This design was run with a modified .lib file in place of the original IHP SG13G2 PDK's. Gate delays, capacitances and power were changed (see the excerpt below), so these are not the results of the original IHP SG13G2. The PDK's .lef, .gds and wire RC files are unchanged.

--- src/rtl/irq_pend_encoder_if.sv ---
// Event/mask/handshake bundle for irq_pend_encoder.
// master drives events, mask writes and ready; slave is the encoder.
interface irq_pend_encoder_if;
    logic [7:0] req;
    logic       mask_wr;
    logic [7:0] mask_data;
    logic       ready;
    logic [7:0] mask;
    logic [7:0] pending;
    logic       valid;
    logic [2:0] pos;

    modport master (
        output req, mask_wr, mask_data, ready,
        input  mask, pending, valid, pos
    );

    modport slave (
        input  req, mask_wr, mask_data, ready,
        output mask, pending, valid, pos
    );
endinterface

--- src/rtl/irq_pend_encoder.sv ---
// Pending-event latch with mask and 8-to-3 priority select offered over valid/ready.
// Optional sticky overflow flags are enabled by defining IRQ_PEND_OVF_EN.
module encoder_8to3 (
    input  logic [7:0] in,
    output logic [2:0] out
);
    // Ascending scan: the last set bit seen (highest index) wins.
    always_comb begin
        out = 3'd0;
        for (int i = 0; i < 8; i++)
            if (in[i]) out = 3'(i);
    end
endmodule

module irq_pend_encoder #(
    parameter logic [7:0] MASK_RST = 8'hFF
) (
    input  logic                 clk,
    input  logic                 rst,
    irq_pend_encoder_if.slave    bus
`ifdef IRQ_PEND_OVF_EN
    ,
    input  logic                 ovf_clr,
    output logic [7:0]           ovf
`endif
);
    logic [7:0] req_d;
    logic [7:0] pend_q;
    logic [7:0] mask_q;
    logic       valid_q;
    logic [2:0] pos_q;
    logic [7:0] rise;
    logic [7:0] clr;
    logic [7:0] vis;
    logic [2:0] enc;
    logic       accept;

    assign rise   = bus.req & ~req_d;
    assign accept = valid_q & bus.ready;
    assign clr    = accept ? (8'h01 << pos_q) : 8'h00;
    assign vis    = pend_q & mask_q;

    encoder_8to3 u_enc (
        .in  (vis),
        .out (enc)
    );

    always_ff @(posedge clk) begin
        if (rst) begin
            req_d   <= 8'h00;
            pend_q  <= 8'h00;
            mask_q  <= MASK_RST;
            valid_q <= 1'b0;
            pos_q   <= 3'd0;
        end else begin
            req_d  <= bus.req;
            // A rise on the bit being cleared keeps it set.
            pend_q <= (pend_q & ~clr) | rise;
            if (bus.mask_wr) mask_q <= bus.mask_data;
            if (accept) begin
                valid_q <= 1'b0;
            end else if (!valid_q) begin
                valid_q <= |vis;
                pos_q   <= enc;
            end
        end
    end

`ifdef IRQ_PEND_OVF_EN
    logic [7:0] ovf_set;
    logic [7:0] ovf_q;

    assign ovf_set = rise & pend_q & ~clr;

    always_ff @(posedge clk) begin
        if (rst)          ovf_q <= 8'h00;
        else if (ovf_clr) ovf_q <= ovf_set;
        else              ovf_q <= ovf_q | ovf_set;
    end

    assign ovf = ovf_q;
`endif

    assign bus.mask    = mask_q;
    assign bus.pending = pend_q;
    assign bus.valid   = valid_q;
    assign bus.pos     = pos_q;
endmodule

--- src/flat_wrapper.sv ---
// flat-port wrapper written by rule: the top's interface ports become plain ports
module irq_pend_encoder_flat 
#(
    parameter logic [7:0] MASK_RST = 8'hFF
)
  (clk, rst, bus_req, bus_mask_wr, bus_mask_data, bus_ready, bus_mask, bus_pending, bus_valid, bus_pos);
  irq_pend_encoder_if bus_i ();
  input  logic clk;
  input  logic rst;
  input wire logic [$bits(bus_i.req)-1:0] bus_req;
  input wire logic [$bits(bus_i.mask_wr)-1:0] bus_mask_wr;
  input wire logic [$bits(bus_i.mask_data)-1:0] bus_mask_data;
  input wire logic [$bits(bus_i.ready)-1:0] bus_ready;
  output wire logic [$bits(bus_i.mask)-1:0] bus_mask;
  output wire logic [$bits(bus_i.pending)-1:0] bus_pending;
  output wire logic [$bits(bus_i.valid)-1:0] bus_valid;
  output wire logic [$bits(bus_i.pos)-1:0] bus_pos;
  assign bus_i.req = bus_req;
  assign bus_i.mask_wr = bus_mask_wr;
  assign bus_i.mask_data = bus_mask_data;
  assign bus_i.ready = bus_ready;
  assign bus_mask = bus_i.mask;
  assign bus_pending = bus_i.pending;
  assign bus_valid = bus_i.valid;
  assign bus_pos = bus_i.pos;
  irq_pend_encoder #(.MASK_RST(MASK_RST)) u_core (.clk(clk), .rst(rst), .bus(bus_i));
endmodule
--- config.mk ---
export PLATFORM = ihp-sg13g2
export DESIGN_NAME = irq_pend_encoder_flat
export DESIGN_NICKNAME = d
export VERILOG_FILES = /design/src/rtl/irq_pend_encoder_if.sv /design/src/rtl/irq_pend_encoder.sv /design/src/flat_wrapper.sv
export SDC_FILE = /design/constraint.sdc
export NUM_CORES = 1
export LEC_CHECK = 0
export BUFFER_PORTS_ARGS = -buffer_cell sg13g2_buf_4
export CAP_MARGIN = 20
export CORE_MARGIN = 22
export CORE_UTILIZATION = 51
export DETAILED_ROUTE_END_ITERATION = 12
export GPL_TIMING_DRIVEN = 0
export LIB_FILES = /design/modified/sg13g2_stdcell_typ_1p20V_25C.lib
export PLACE_DENSITY = 0.89
export SETUP_SLACK_MARGIN = 0.02
export SLEW_MARGIN = 20
export SYNTH_ARGS = -nofsm -noshare
export SYNTH_HDL_FRONTEND = slang
export SYNTH_SLANG_ARGS = --single-unit
--- constraint.sdc ---
create_clock -name clk -period 0.8 [get_ports clk]
set_input_delay 0.08 -clock clk [delete_from_list [all_inputs] [get_ports clk]]
set_output_delay 0.08 -clock clk [all_outputs]
set_load 0.1 [all_outputs]
--- ihp-sg13g2_excerpts/config.mk ---
# Excerpt of ihp-sg13g2/config.mk
# A value set with ?= is a default, which the design's own settings replace.
export DONT_USE_CELLS += \
sg13g2_lgcp_1 \
sg13g2_sighold \
sg13g2_slgcp_1 \
sg13g2_dfrbp_2
export MIN_ROUTING_LAYER    ?= Metal2
export MAX_ROUTING_LAYER    ?= Metal5
--- ihp-sg13g2_excerpts/tech.lef ---
# Excerpt of ihp-sg13g2/lef/sg13g2_tech.lef
LAYER Metal2
  TYPE ROUTING ;
  DIRECTION VERTICAL ;
  PITCH 0.48 ;
  WIDTH 0.20 ;
END Metal2
LAYER Metal3
  TYPE ROUTING ;
  DIRECTION HORIZONTAL ;
  PITCH 0.42 ;
  WIDTH 0.20 ;
END Metal3
LAYER Metal4
  TYPE ROUTING ;
  DIRECTION VERTICAL ;
  PITCH 0.48 ;
  WIDTH 0.20 ;
END Metal4
LAYER Metal5
  TYPE ROUTING ;
  DIRECTION HORIZONTAL ;
  PITCH 0.42 ;
  WIDTH 0.20 ;
END Metal5
# Excerpt of ihp-sg13g2/lef/sg13g2_stdcell.lef
SITE CoreSite
  CLASS CORE ;
  SIZE 0.48 BY 3.78 ;
END CoreSite
--- ihp-sg13g2_excerpts/setRC.tcl ---
# Excerpt of ihp-sg13g2/setRC.tcl
# kohm/um and pF/um, for estimates until the routed wires are extracted.
set_layer_rc -layer Metal2 -resistance 2.53519E-03 -capacitance 1.69121E-04
set_layer_rc -layer Metal3 -resistance 1.54329E-03 -capacitance 1.82832E-04
set_layer_rc -layer Metal4 -resistance 6.31424E-04 -capacitance 1.66454E-04
set_layer_rc -layer Metal5 -resistance 6.84051E-04 -capacitance 8.57431E-05
set_wire_rc -signal -resistance 2.07259E-03 -capacitance 1.73072E-04
set_wire_rc -clock -resistance 2.48603E-03 -capacitance 1.44812E-04
--- ihp-sg13g2_excerpts/modified/cells.lib ---
/* Modified .lib (not the original IHP SG13G2 values) */
/* An excerpt, not the whole library; the values are the modified ones that the flow read. It holds,
   for a selection of cell families, the type with the most total area after synthesis of the first
   run. It also covers part of the worst setup path after synthesis of the first run. Some of that
   path's arcs have their delay table, with only the index points near the path's slews and loads.
   Further tables are examples, with their first few index points only. Other cells, attributes and
   tables are omitted. */
/* /design/modified/sg13g2_stdcell_typ_1p20V_25C.lib (modified) */
library (sg13g2_stdcell_typ_1p20V_25C) {
  delay_model : table_lookup;
  capacitive_load_unit (1,pf);
  leakage_power_unit : "1pW";
  time_unit : "1ns";
  voltage_unit : "1V";
  nom_voltage : 1.2;
  power_lut_template (POWER_7x7ds1) {
    variable_1 : input_transition_time;
    variable_2 : total_output_net_capacitance;
  }
  lu_table_template (TIMING_DELAY_7x7ds1) {
    variable_1 : input_net_transition;
    variable_2 : total_output_net_capacitance;
  }
  power_lut_template (passive_POWER_7x1ds1) {
    variable_1 : input_transition_time;
  }
  cell (sg13g2_a21oi_1) {
    area : 9.072;
    cell_leakage_power : 145.386;
    pin (Y) {
      direction : "output";
      function : "!((A1*A2)+B1)";
      max_capacitance : 0.3;
      timing () {
        related_pin : "A2";
        timing_sense : negative_unate;
        timing_type : combinational;
        cell_fall (TIMING_DELAY_7x7ds1) {
          index_1 ("0.0186, 0.0966");
          index_2 ("0.001, 0.0234, 0.039");
          values ( \
            "0.0402283, 0.127184, 0.186073", \
            "0.0667232, 0.161536, 0.220914" \
          );
        }
      }
      internal_power () {
        related_pin : "B1";
        rise_power (POWER_7x7ds1) {
          index_1 ("0.0186, 0.0966, 0.174");
          index_2 ("0.001, 0.0234");
          values ( \
            "0.00185202, 0.00222153", \
            "0.00180293, 0.00201601", \
            "0.0019301, 0.00195279" \
          );
        }
      }
    }
    pin (A1) {
      direction : "input";
      capacitance : 0.00301392;
    }
    pin (A2) {
      direction : "input";
      capacitance : 0.00304949;
    }
    pin (B1) {
      direction : "input";
      capacitance : 0.00287829;
    }
  }
  cell (sg13g2_and2_1) {
    area : 9.072;
    cell_leakage_power : 143.114;
    pin (X) {
      direction : "output";
      function : "(A*B)";
      max_capacitance : 0.3;
      timing () {
        related_pin : "A";
        timing_sense : positive_unate;
        timing_type : combinational;
        cell_rise (TIMING_DELAY_7x7ds1) {
          index_1 ("0.0186, 0.0966, 0.174");
          index_2 ("0.001, 0.0234");
          values ( \
            "0.0417674, 0.0851017", \
            "0.0620469, 0.105994", \
            "0.0753549, 0.119823" \
          );
        }
      }
    }
    pin (A) {
      direction : "input";
      capacitance : 0.00289852;
    }
    pin (B) {
      direction : "input";
      capacitance : 0.00289118;
    }
  }
  cell (sg13g2_buf_1) {
    area : 7.2576;
    cell_leakage_power : 190.848;
    pin (X) {
      direction : "output";
      function : "A";
      max_capacitance : 0.3;
      timing () {
        related_pin : "A";
        timing_sense : positive_unate;
        timing_type : combinational;
        cell_rise (TIMING_DELAY_7x7ds1) {
          index_1 ("0.0186, 0.0966");
          index_2 ("0.001, 0.0234");
          values ( \
            "0.0402577, 0.0934052", \
            "0.0672092, 0.120875" \
          );
        }
      }
    }
    pin (A) {
      direction : "input";
      capacitance : 0.00199178;
    }
  }
  cell (sg13g2_dfrbpq_1) {
    area : 48.9888;
    cell_leakage_power : 735.143;
    pin (Q) {
      direction : "output";
      function : "IQ";
      max_capacitance : 0.3;
      timing () {
        related_pin : "CLK";
        timing_sense : non_unate;
        timing_type : rising_edge;
        cell_rise (TIMING_DELAY_7x7ds1) {
          index_1 ("0.0186, 0.0966, 0.174");
          index_2 ("0.108, 0.18");
          values ( \
            "0.269208, 0.386722", \
            "0.291618, 0.409207", \
            "0.306656, 0.424199" \
          );
        }
      }
    }
    pin (CLK) {
      direction : "input";
      capacitance : 0.00232653;
      internal_power () {
        rise_power (passive_POWER_7x1ds1) {
          index_1 ("0.0186, 0.0966");
          values ( \
            "0.00850604, 0.00820859" \
          );
        }
      }
    }
    pin (D) {
      direction : "input";
      capacitance : 0.00119248;
    }
    pin (RESET_B) {
      direction : "input";
      capacitance : 0.00427279;
    }
    ff (IQ,IQN) {
      clear : "RESET_B'";
      clocked_on : "CLK";
      next_state : "D";
    }
  }
  cell (sg13g2_inv_1) {
    area : 5.4432;
    cell_leakage_power : 124.116;
    pin (Y) {
      direction : "output";
      function : "!(A)";
      max_capacitance : 0.3;
      timing () {
        related_pin : "A";
        timing_sense : negative_unate;
        timing_type : combinational;
        cell_rise (TIMING_DELAY_7x7ds1) {
          index_1 ("0.0186, 0.0966");
          index_2 ("0.001, 0.0234");
          values ( \
            "0.0123388, 0.0509381", \
            "0.0239, 0.0764274" \
          );
        }
      }
    }
    pin (A) {
      direction : "input";
      capacitance : 0.00283878;
    }
  }
  cell (sg13g2_mux2_1) {
    area : 18.144;
    cell_leakage_power : 349.801;
    pin (X) {
      direction : "output";
      function : "(!S*A0)+(S*A1)";
      max_capacitance : 0.3;
      timing () {
        related_pin : "A0";
        timing_sense : positive_unate;
        timing_type : combinational;
        cell_rise (TIMING_DELAY_7x7ds1) {
          index_1 ("0.0186, 0.0966");
          index_2 ("0.001, 0.0234");
          values ( \
            "0.0730967, 0.138437", \
            "0.105955, 0.171603" \
          );
        }
      }
      internal_power () {
        related_pin : "S";
        rise_power (POWER_7x7ds1) {
          index_1 ("0.0186, 0.0966");
          index_2 ("0.001, 0.0234");
          values ( \
            "0.0112552, 0.0117271", \
            "0.0111419, 0.0115899" \
          );
        }
      }
    }
    pin (A0) {
      direction : "input";
      capacitance : 0.00239127;
    }
    pin (A1) {
      direction : "input";
      capacitance : 0.00248076;
    }
    pin (S) {
      direction : "input";
      capacitance : 0.00434327;
    }
  }
  cell (sg13g2_nand2b_1) {
    area : 9.072;
    cell_leakage_power : 133.763;
    pin (Y) {
      direction : "output";
      function : "!(!A_N*B)";
      max_capacitance : 0.3;
    }
    pin (A_N) {
      direction : "input";
      capacitance : 0.00186101;
    }
    pin (B) {
      direction : "input";
      capacitance : 0.00251106;
    }
  }
  cell (sg13g2_nand3_1) {
    area : 9.072;
    pin (Y) {
      direction : "output";
      function : "!(A*B*C)";
      max_capacitance : 0.3;
      timing () {
        related_pin : "B";
        timing_sense : negative_unate;
        timing_type : combinational;
        cell_fall (TIMING_DELAY_7x7ds1) {
          index_1 ("0.174, 0.3294, 0.6408");
          index_2 ("0.001, 0.0234");
          values ( \
            "0.0877576, 0.231696", \
            "0.108783, 0.28076", \
            "0.137918, 0.360077" \
          );
        }
      }
    }
    pin (A) {
      direction : "input";
      capacitance : 0.00239021;
    }
    pin (B) {
      direction : "input";
      capacitance : 0.00249788;
    }
    pin (C) {
      direction : "input";
      capacitance : 0.00247271;
    }
  }
  cell (sg13g2_nor2b_1) {
    area : 9.072;
    cell_leakage_power : 170.638;
    pin (Y) {
      direction : "output";
      function : "!(A+!B_N)";
      max_capacitance : 0.3;
      timing () {
        related_pin : "A";
        timing_sense : negative_unate;
        timing_type : combinational;
        cell_rise (TIMING_DELAY_7x7ds1) {
          index_1 ("0.0186, 0.0966, 0.174");
          index_2 ("0.001, 0.0234, 0.039");
          values ( \
            "0.02084, 0.0991719, 0.152371", \
            "0.0343699, 0.119982, 0.173249", \
            "0.0416636, 0.139713, 0.19382" \
          );
        }
      }
    }
    pin (A) {
      direction : "input";
      capacitance : 0.00230955;
    }
    pin (B_N) {
      direction : "input";
      capacitance : 0.00179008;
    }
  }
  cell (sg13g2_o21ai_1) {
    area : 9.072;
    cell_leakage_power : 215.288;
    pin (Y) {
      direction : "output";
      function : "!((A1+A2)*B1)";
      max_capacitance : 0.3;
      timing () {
        related_pin : "A1";
        timing_sense : negative_unate;
        timing_type : combinational;
        cell_rise (TIMING_DELAY_7x7ds1) {
          index_1 ("0.0186, 0.0966, 0.174, 0.3294");
          index_2 ("0.001, 0.0234, 0.039");
          values ( \
            "0.0748625, 0.250462, 0.370702", \
            "0.10679, 0.286756, 0.407313", \
            "0.12755, 0.317817, 0.438815", \
            "0.157002, 0.374664, 0.500742" \
          );
        }
      }
    }
    pin (A1) {
      direction : "input";
      capacitance : 0.0030344;
    }
    pin (A2) {
      direction : "input";
      capacitance : 0.00300654;
    }
    pin (B1) {
      direction : "input";
      capacitance : 0.00288867;
    }
  }
  cell (sg13g2_or2_1) {
    area : 9.072;
    cell_leakage_power : 151.661;
    pin (X) {
      direction : "output";
      function : "(A+B)";
      max_capacitance : 0.3;
      timing () {
        related_pin : "A";
        timing_sense : positive_unate;
        timing_type : combinational;
        cell_rise (TIMING_DELAY_7x7ds1) {
          index_1 ("0.0186, 0.0966, 0.174");
          index_2 ("0.001, 0.0234");
          values ( \
            "0.0434024, 0.0942026", \
            "0.0720184, 0.123222", \
            "0.0904727, 0.142345" \
          );
        }
      }
    }
    pin (A) {
      direction : "input";
      capacitance : 0.00214781;
    }
    pin (B) {
      direction : "input";
      capacitance : 0.00199849;
    }
  }
  cell (sg13g2_tiehi) {
    area : 7.2576;
    cell_leakage_power : 87.0991;
    pin (L_HI) {
      direction : "output";
      function : "1";
    }
  }
}
# results with the modified .lib
The excerpt's cells in the synthesized netlist of the first run --
Instances and area:
- dfrbpq_1 | number 28, total area 1371.7 µm²
- mux2_1 | number 8, total area 145.2 µm²
- a21oi_1 | number 10, total area 90.7 µm²
- nand2b_1 | number 10, total area 90.7 µm²
- nor2b_1 | number 9, total area 81.6 µm²
- o21ai_1 | number 9, total area 81.6 µm²
- or2_1 | number 8, total area 72.6 µm²
- buf_1 | number 3, total area 21.8 µm²
- inv_1 | number 2, total area 10.9 µm²
- and2_1 | number 1, total area 9.1 µm²
- nand3_1 | number 1, total area 9.1 µm²
- tiehi | number 1, total area 7.3 µm²
- types not in the excerpt (8) | number 20, total area 192.3 µm²
- all cells | number 110, total area 2184.5 µm²

Slew, load and delay along the worst setup path after synthesis of the first run --
Ideal clock, no wire load.
Launch: path kind register to register, launch clock arrival 0.0000 ns
Arc by arc:
- dfrbpq_1 | timing arc CLK -> Q, transitions rise -> rise, input transition 0.0000 ns, fanout 8, load 0.1185 pF, arc delay 0.2810 ns, output arrival 0.2810 ns
- nand3_1 | timing arc B -> Y, transitions rise -> fall, input transition 0.2858 ns, fanout 4, load 0.0118 pF, arc delay 0.1820 ns, output arrival 0.4630 ns
- o21ai_1 | timing arc A1 -> Y, transitions fall -> rise, input transition 0.1415 ns, fanout 1, load 0.0031 pF, arc delay 0.1362 ns, output arrival 0.5992 ns
- a21oi_1 | timing arc A2 -> Y, transitions rise -> fall, input transition 0.0879 ns, fanout 1, load 0.0012 pF, arc delay 0.0646 ns, output arrival 0.6638 ns
At the end point: data arrival time 0.6638 ns, data required time 0.7275 ns, path slack 0.0637 ns

# results with the modified .lib
==> results.md, run 1 <==
* Status: finished, final reports clean
* Ys Warns at 1
* Antenna violations before repair at 0
* Final Skew at 7.16 ps
* Antenna cells at 0
* Number of buffers on the longest clock path at 2
* Num CTS Buffers at 5
* Starting DRT DRC Count at 76
* Tap Cells at 0
* Hold Crit Depth at 2
* Synthesized area at 0.00218 mm^2
* CP Data Arrival Time at 720 ps
* Vias in the first global route at 1021
* Post-DR wirelength/cell at 24.5 um
* Number of port buffers at 37
* Worst hold endpoint: u_core.req_d[1]
* Io pins at 40
* FP Rows at 17
* CTS tree: built
* Most common cell after layout, fill and taps aside: buf_4
* Max-fanout violation count at 0
* #FFs+latches synth at 28
* First-pass GRT wire length at 6890 um
* CTS root buf: buf_2
* P_leak at 145 nW
* GPL Wtd Cong at 0.529
* Clock Sinks at 28
* Final setup TNS at 0 ps
* Fin nets at 204
* DR pass1 iterations at 4
* PostCTS Resize Cnt at 0
* Die H at 109 um
* Final setup violation count at 0
* Max-slew headroom at 93.9%
* Clock Pin Slew Worst Setup and Hold Paths at 60 ps
* Critical R2R Launch: u_core.bus.valid
* Htree depth at 2
* CP endpoint kind: flip-flop
* Fin crit period at 624 ps
* Post-CTS Setup Inserts at 0
* CP Class: reg2reg
* Total Routing Usage GR at 5.42%
* Worst-path fanout max at 8
* GRT overflow at 0
* Die ar. at 0.0120 mm^2
* Share of layout cells above drive strength 1 at 23.6%
* Fin util at 71.2%
* Worst Tran Pin Value at 152 ps
* Starting Density at 52.1%
* Hold_buf cts at 0
* Cells after synthesis at 110
* Via count at 974
* Max-cap viol count at 0
* Via-to-Cell Ratio at 5.35
* Seq/Total Area, Yosys at 62.8%
* Req. time, crit path at 890 ps
* RSZ-0062 raised after global routing: false
* Post-DRT Antenna Nets at 0
* CP startpoint: u_core.bus.valid
* Synthesis-to-layout area growth at 36.6%
* VDD IR max at 5.69 mV
* Final worst path period share at 78.0%
* Max Slew Vio Count at 0
* Worst-Skew Late Latency at 160 ps
* Synthesized area per cell at 19.9 um^2
* Width of the die at 109 um
* Hold Path Class: in2reg
* Core area at 0.00419 mm^2
* Hold_sp: bus_req[1]
* Fmax at 1600 MHz
* Commonest non-fill, non-tap cells in the layout: buf_4 (37), dfrbpq_1 (28), tiehi (28)
* Distinct cells, synth at 20
* Final Hold Fails at 0
* Total Wirelength at 4460 um
* Power Density at 842 mW/mm^2
* R2R setup slack at 180 ps
* DR DRC count at 0
* Largest net degree at the start of global routing at 9
* Startpoint Class: flip-flop
* Reg2reg end: u_core.bus.pending[1]
* Worst Reg-to-Reg Cells at 3
* DPL Wire Length at 3750 um
[worst max-delay path: stages, from the launching register on]
cell and delay, ps:
dfrbpq_1 160, nand3b_1 170, o21ai_1 150, a21oi_1 70
[synth_stat cells]
cell type	count	share of area [%]
dfrbpq_1	28	63
buf_2	1	0.42
a21oi_1	10	4.2
mux2_1	8	6.6
or2_1	8	3.3
nor2b_1	9	3.7
tiehi	1	0.33
nor3_1	1	0.42
nand3_1	1	0.42
nand2b_1	10	4.2
inv_1	2	0.50
nand2_1	9	3.0
nor2_1	2	0.66
buf_1	3	1.0
o21ai_1	9	3.7
a21o_1	1	0.58
a22oi_1	1	0.50
nand3b_1	1	0.58
a221oi_1	4	2.7
and2_1	1	0.42
[cell families (layout without fill, tap and decap cells)]
logic type / after synthesis / count (layout) / synth area share [%]
AOI/OAI and AO/OA: 25 / 25 / 11.6
buffers and inverters: 6 / 51 / 1.91
and+or+nand+nor: 42 / 42 / 16.7
muxes: 8 / 8 / 6.64
DFF: 28 / 28 / 62.8
other: 1 / 28 / 0.332
[routing by layer]
layer	share of wire (%)	wire [um]	global-route usage, %	up-vias
Metal5	0	0	0	-
Metal3	38	1710	7.64	34
Metal4	3.5	156	0.161	0
Metal1	-	-	-	518
Metal2	58	2600	14.9	422
[where the power goes]
group          internal [mW]  switching [mW]
sequential              1.50          0.0500
combinational          0.204           0.386
clock                  0.121           0.250
total                   1.83           0.685
[sequential cells by signal, summed over array words and instances, names as in the netlist]
signal	cells
u_core.req_d	8
u_core.bus.pos	3
u_core.bus.mask	8
u_core.bus.valid	1
u_core.bus.pending	8
[final cells by class]
cell class | instances | area, um^2
Timing Repair Buffer | 40 | 559
Buffer | 4 | 30.8
Clock buffer | 5 | 45.4
Fill cell | 191 | 1210
Tie cell | 28 | 203
Sequential cell | 28 | 1370
Multi-Input combinational cell | 75 | 764
Inverter | 2 | 10.9
[worst max path at each step]
stage | to | cells after the start
2_1_floorplan | u_core.bus.pending[4] | 3
3_3_place_gp | u_core.bus.pending[2] | 3
3_5_place_dp | u_core.bus.valid | 5
4_1_cts | u_core.bus.pending[1] | 3
5_1_grt | u_core.bus.pending[1] | 3
6_report | u_core.bus.pending[1] | 3
[metrics by stage]
stage                     worst slack, ps  instances  total power [mW]  hold WS (ps)  cell area [um^2]
after floorplan                      63.7        137              1.97           131              2380
after detailed placement              131        177              2.16           174              2940
after global routing                 93.4        182              2.60          2.57              2980
after CTS                             176        182              2.52          15.7              2980
final                                 176        182              2.51          16.1              2980
after global placement                201        174              2.14           170              2920
Power figures use the tool's default switching activity.
==> run 2: changes to the inputs <==
- ABC_AREA: default -> 1
- CORE_UTILIZATION: 51 -> 53
- PLACE_DENSITY: 0.89 -> 0.88
# results with the modified .lib
==> results.md, run 2 <==
* Antenna cells at 0 (unchanged)
* Hold_buf cts at 0 (unchanged)
* Core area at 0.00480 mm^2 (was 0.00419 mm^2)
* Largest net degree at the start of global routing at 9 (unchanged)
* GRT overflow at 0 (unchanged)
* Starting Density at 55.8% (was 52.1%)
* Max-fanout violation count at 0 (unchanged)
* VDD IR max at 7.88 mV (was 5.69 mV)
* Post-CTS Setup Inserts at 0 (unchanged)
* Max Slew Vio Count at 0 (unchanged)
* Most used standard cell by instance count after synthesis: nor2_1 (was dfrbpq_1)
* Num CTS Buffers at 5 (unchanged)
* Worst Tran Pin Value at 189 ps (was 152 ps)
* Hold Path Class: in2reg (unchanged)
* R2R setup slack at 280 ps (was 180 ps)
* Tap Cells at 0 (unchanged)
* Clock Sinks at 28 (unchanged)
* Fin nets at 281 (was 204)
* DR DRC count at 0 (unchanged)
* Htree depth at 2 (unchanged)
* Antenna violations before repair at 0 (unchanged)
* Commonest non-fill, non-tap cells in the layout: nor2_1 (47), buf_4 (44), inv_1 (44) (was buf_4 (37), dfrbpq_1 (28), tiehi (28))
* #FFs+latches synth at 28 (unchanged)
* Final Hold Fails at 0 (unchanged)
* Req. time, crit path at 890 ps (about the same)
* CP Class: in2reg (was reg2reg)
* Die ar. at 0.0133 mm^2 (was 0.0120 mm^2)
* CP max-delay cell: buf_1 (was nand3b_1)
* Fin crit period at 550 ps (was 624 ps)
* Crit path cell chain: buf_16 > buf_1 > buf_16 > buf_1 > nor2_2 > nor2b_1 > nor2_1 > inv_1 (was nand3b_1 > o21ai_1 > a21oi_1)
* Cells after synthesis at 184 (was 110)
* PostCTS Resize Cnt at 0 (unchanged)
* Synthesis-to-layout area growth at 31.7% (was 36.6%)
* Worst Reg-to-Reg Cells at 6 (was 3)
* Final Skew at 3.59 ps (was 7.16 ps)
* FF/Latch Area at 0.00137 mm^2 (unchanged)
* GPL Wtd Cong at 0.491 (was 0.529)
* Worst-Skew Late Latency at 150 ps (was 160 ps)
* FP Rows at 18 (was 17)
* CTS root buf: buf_4 (was buf_2)
* Io pins at 40 (unchanged)
* CP startpoint: rst (was u_core.bus.valid)
* Startpoint Class: input port (was flip-flop)
* Hold_sp: bus_req[7] (was bus_req[1])
* Top cell type's share of synthesized area at 51.2% (was 62.8%)
* Hold Crit Depth at 3 (was 2)
* Final worst path period share at 68.7% (was 78.0%)
* Multi-input logic area at 896 um^2 (was 764 um^2)
* CTS tree: built (unchanged)
* Via-to-Cell Ratio at 4.67 (was 5.35)
* Number of port buffers at 37 (unchanged)
* Distinct cells, synth at 14 (was 20)
* Synthesized area per cell at 14.6 um^2 (was 19.9 um^2)
* Max-slew headroom at 92.5% (was 93.9%)
* Inst Count DP at 254 (was 177)
* Final setup TNS at 0 ps (unchanged)
* Worst-path fanout max at 8 (unchanged)
* Most common cell after layout, fill and taps aside: nor2_1 (was buf_4)
* Power Density at 792 mW/mm^2 (was 842 mW/mm^2)
* Share of layout cells above drive strength 1 at 19.7% (was 23.6%)
* Post-synth top area cell: dfrbpq_1 (unchanged)
* First-pass GRT wire length at 7510 um (was 6890 um)
* Worst hold endpoint: u_core.req_d[7] (was u_core.req_d[1])
* Commonest cells in the netlist: nor2_1 (47), inv_1 (44), dfrbpq_1 (28), nor2b_1 (25), nor3_1 (18) (was dfrbpq_1 (28), a21oi_1 (10), nand2b_1 (10))
* Vias in the first global route at 1225 (was 1021)
* Die H at 115 um (was 109 um)
* Ys Warns at 1 (unchanged)
* Critical R2R Launch: u_core.bus.valid (unchanged)
* Main synth FF type: dfrbpq_1 (unchanged)
* Width of the die at 115 um (was 109 um)
* Fmax at 1820 MHz (was 1600 MHz)
* CP endpoint kind: flip-flop (unchanged)
* P_leak at 152 nW (was 145 nW)
* Clock Pin Slew Worst Setup and Hold Paths at 30 ps (was 60 ps)
* Routed wl Metal3 at 1940 um (was 1710 um)
* Reg2reg end: u_core.bus.pending[6] (was u_core.bus.pending[1])
* Post-DR wirelength/cell at 18.1 um (was 24.5 um)
* DPL Wire Length at 3870 um (was 3750 um)
* RSZ-0062 raised after global routing: false (unchanged)
* Seq/Total Area, Yosys at 51.2% (was 62.8%)
* CP Data Arrival Time at 640 ps (was 720 ps)
* Post-DRT Antenna Nets at 0 (unchanged)
* Synthesized area at 0.00268 mm^2 (was 0.00218 mm^2)
* Non-Filler Instances at 259 (was 182)
* Fill cells at 235 (was 191)
* Status: finished, final reports clean (unchanged)
* Total Wirelength at 4680 um (was 4460 um)
* WL Metal4 at 69 um (was 156 um)
* Routed Metal2 length at 2670 um (was 2600 um)
* Max-cap viol count at 0 (unchanged)
* Number of buffers on the longest clock path at 2 (unchanged)
* Via count at 1209 (was 974)
* Crit path largest cell delay at 160 ps (was 170 ps)
* Starting DRT DRC Count at 50 (was 76)
* DR pass1 iterations at 4 (unchanged)
* Area contributors post-synth: dfrbpq_1 (51%), nor2_1 (13%), inv_1 (8.9%) (was dfrbpq_1 (63%), mux2_1 (6.6%), a21oi_1 (4.2%))
* Final setup violation count at 0 (unchanged)
* Total Routing Usage GR at 5.46% (was 5.42%)
-- run 2: area by class of cell --
type,count,area share [%]
Buffer,5,4.68
Clock buffer,5,2.06
Inverter,44,6.79
Multi-Input combinational cell,106,25.4
Sequential cell,28,38.9
Tie cell,28,5.76
Timing Repair Buffer,43,16.5
-- run 2: metal layers --
layer	global-route usage, %	share of wire (%)
Metal3	7.89	41
Metal5	0	0
Metal4	0	1.5
Metal2	14.9	57
-- run 2: how the worst max path moves through the flow --
stage,end,slack [ps]
6_report,u_core.bus.pending[7],250
3_3_place_gp,u_core.bus.pending[5],340
4_1_cts,u_core.bus.pending[7],250
3_5_place_dp,u_core.bus.pending[7],90
5_1_grt,u_core.bus.pending[6],190
2_1_floorplan,u_core.bus.pending[0],200
-- run 2: worst max-delay path, delay by kind of cell --
family | cells | cell delay [ps]
buffers and inverters | 5 | 440
and+or+nand+nor | 3 | 110
-- run 2: kinds of logic after synthesis --
| kind of cell | after synthesis | synth area share [%] |
|---|---|---|
| flops | 28 | 51.2 |
| other cells | 1 | 0.271 |
| simple gates | 104 | 32.8 |
| buf+inv | 49 | 15.1 |
| compound gates | 2 | 0.677 |
-- run 2: report_power, final --
| part | internal (mW) | switching, mW |
|---|---|---|
| logic | 0.276 | 0.481 |
| clock network | 0.221 | 0.243 |
| registers | 1.53 | 0.0458 |
-- run 2: per-stage QoR --
step	setup WS [ps]	hold WS, ps	cell area [um^2]	power, mW	util, %
2_1_floorplan	201	128	2880	2.12	-
3_3_place_gp	339	171	3410	2.32	71.1
3_5_place_dp	89.2	175	3460	2.34	72.0
4_1_cts	248	20.3	3530	2.82	73.5
5_1_grt	187	13.5	3530	2.92	73.5
6_report	250	26.9	3530	2.79	73.5
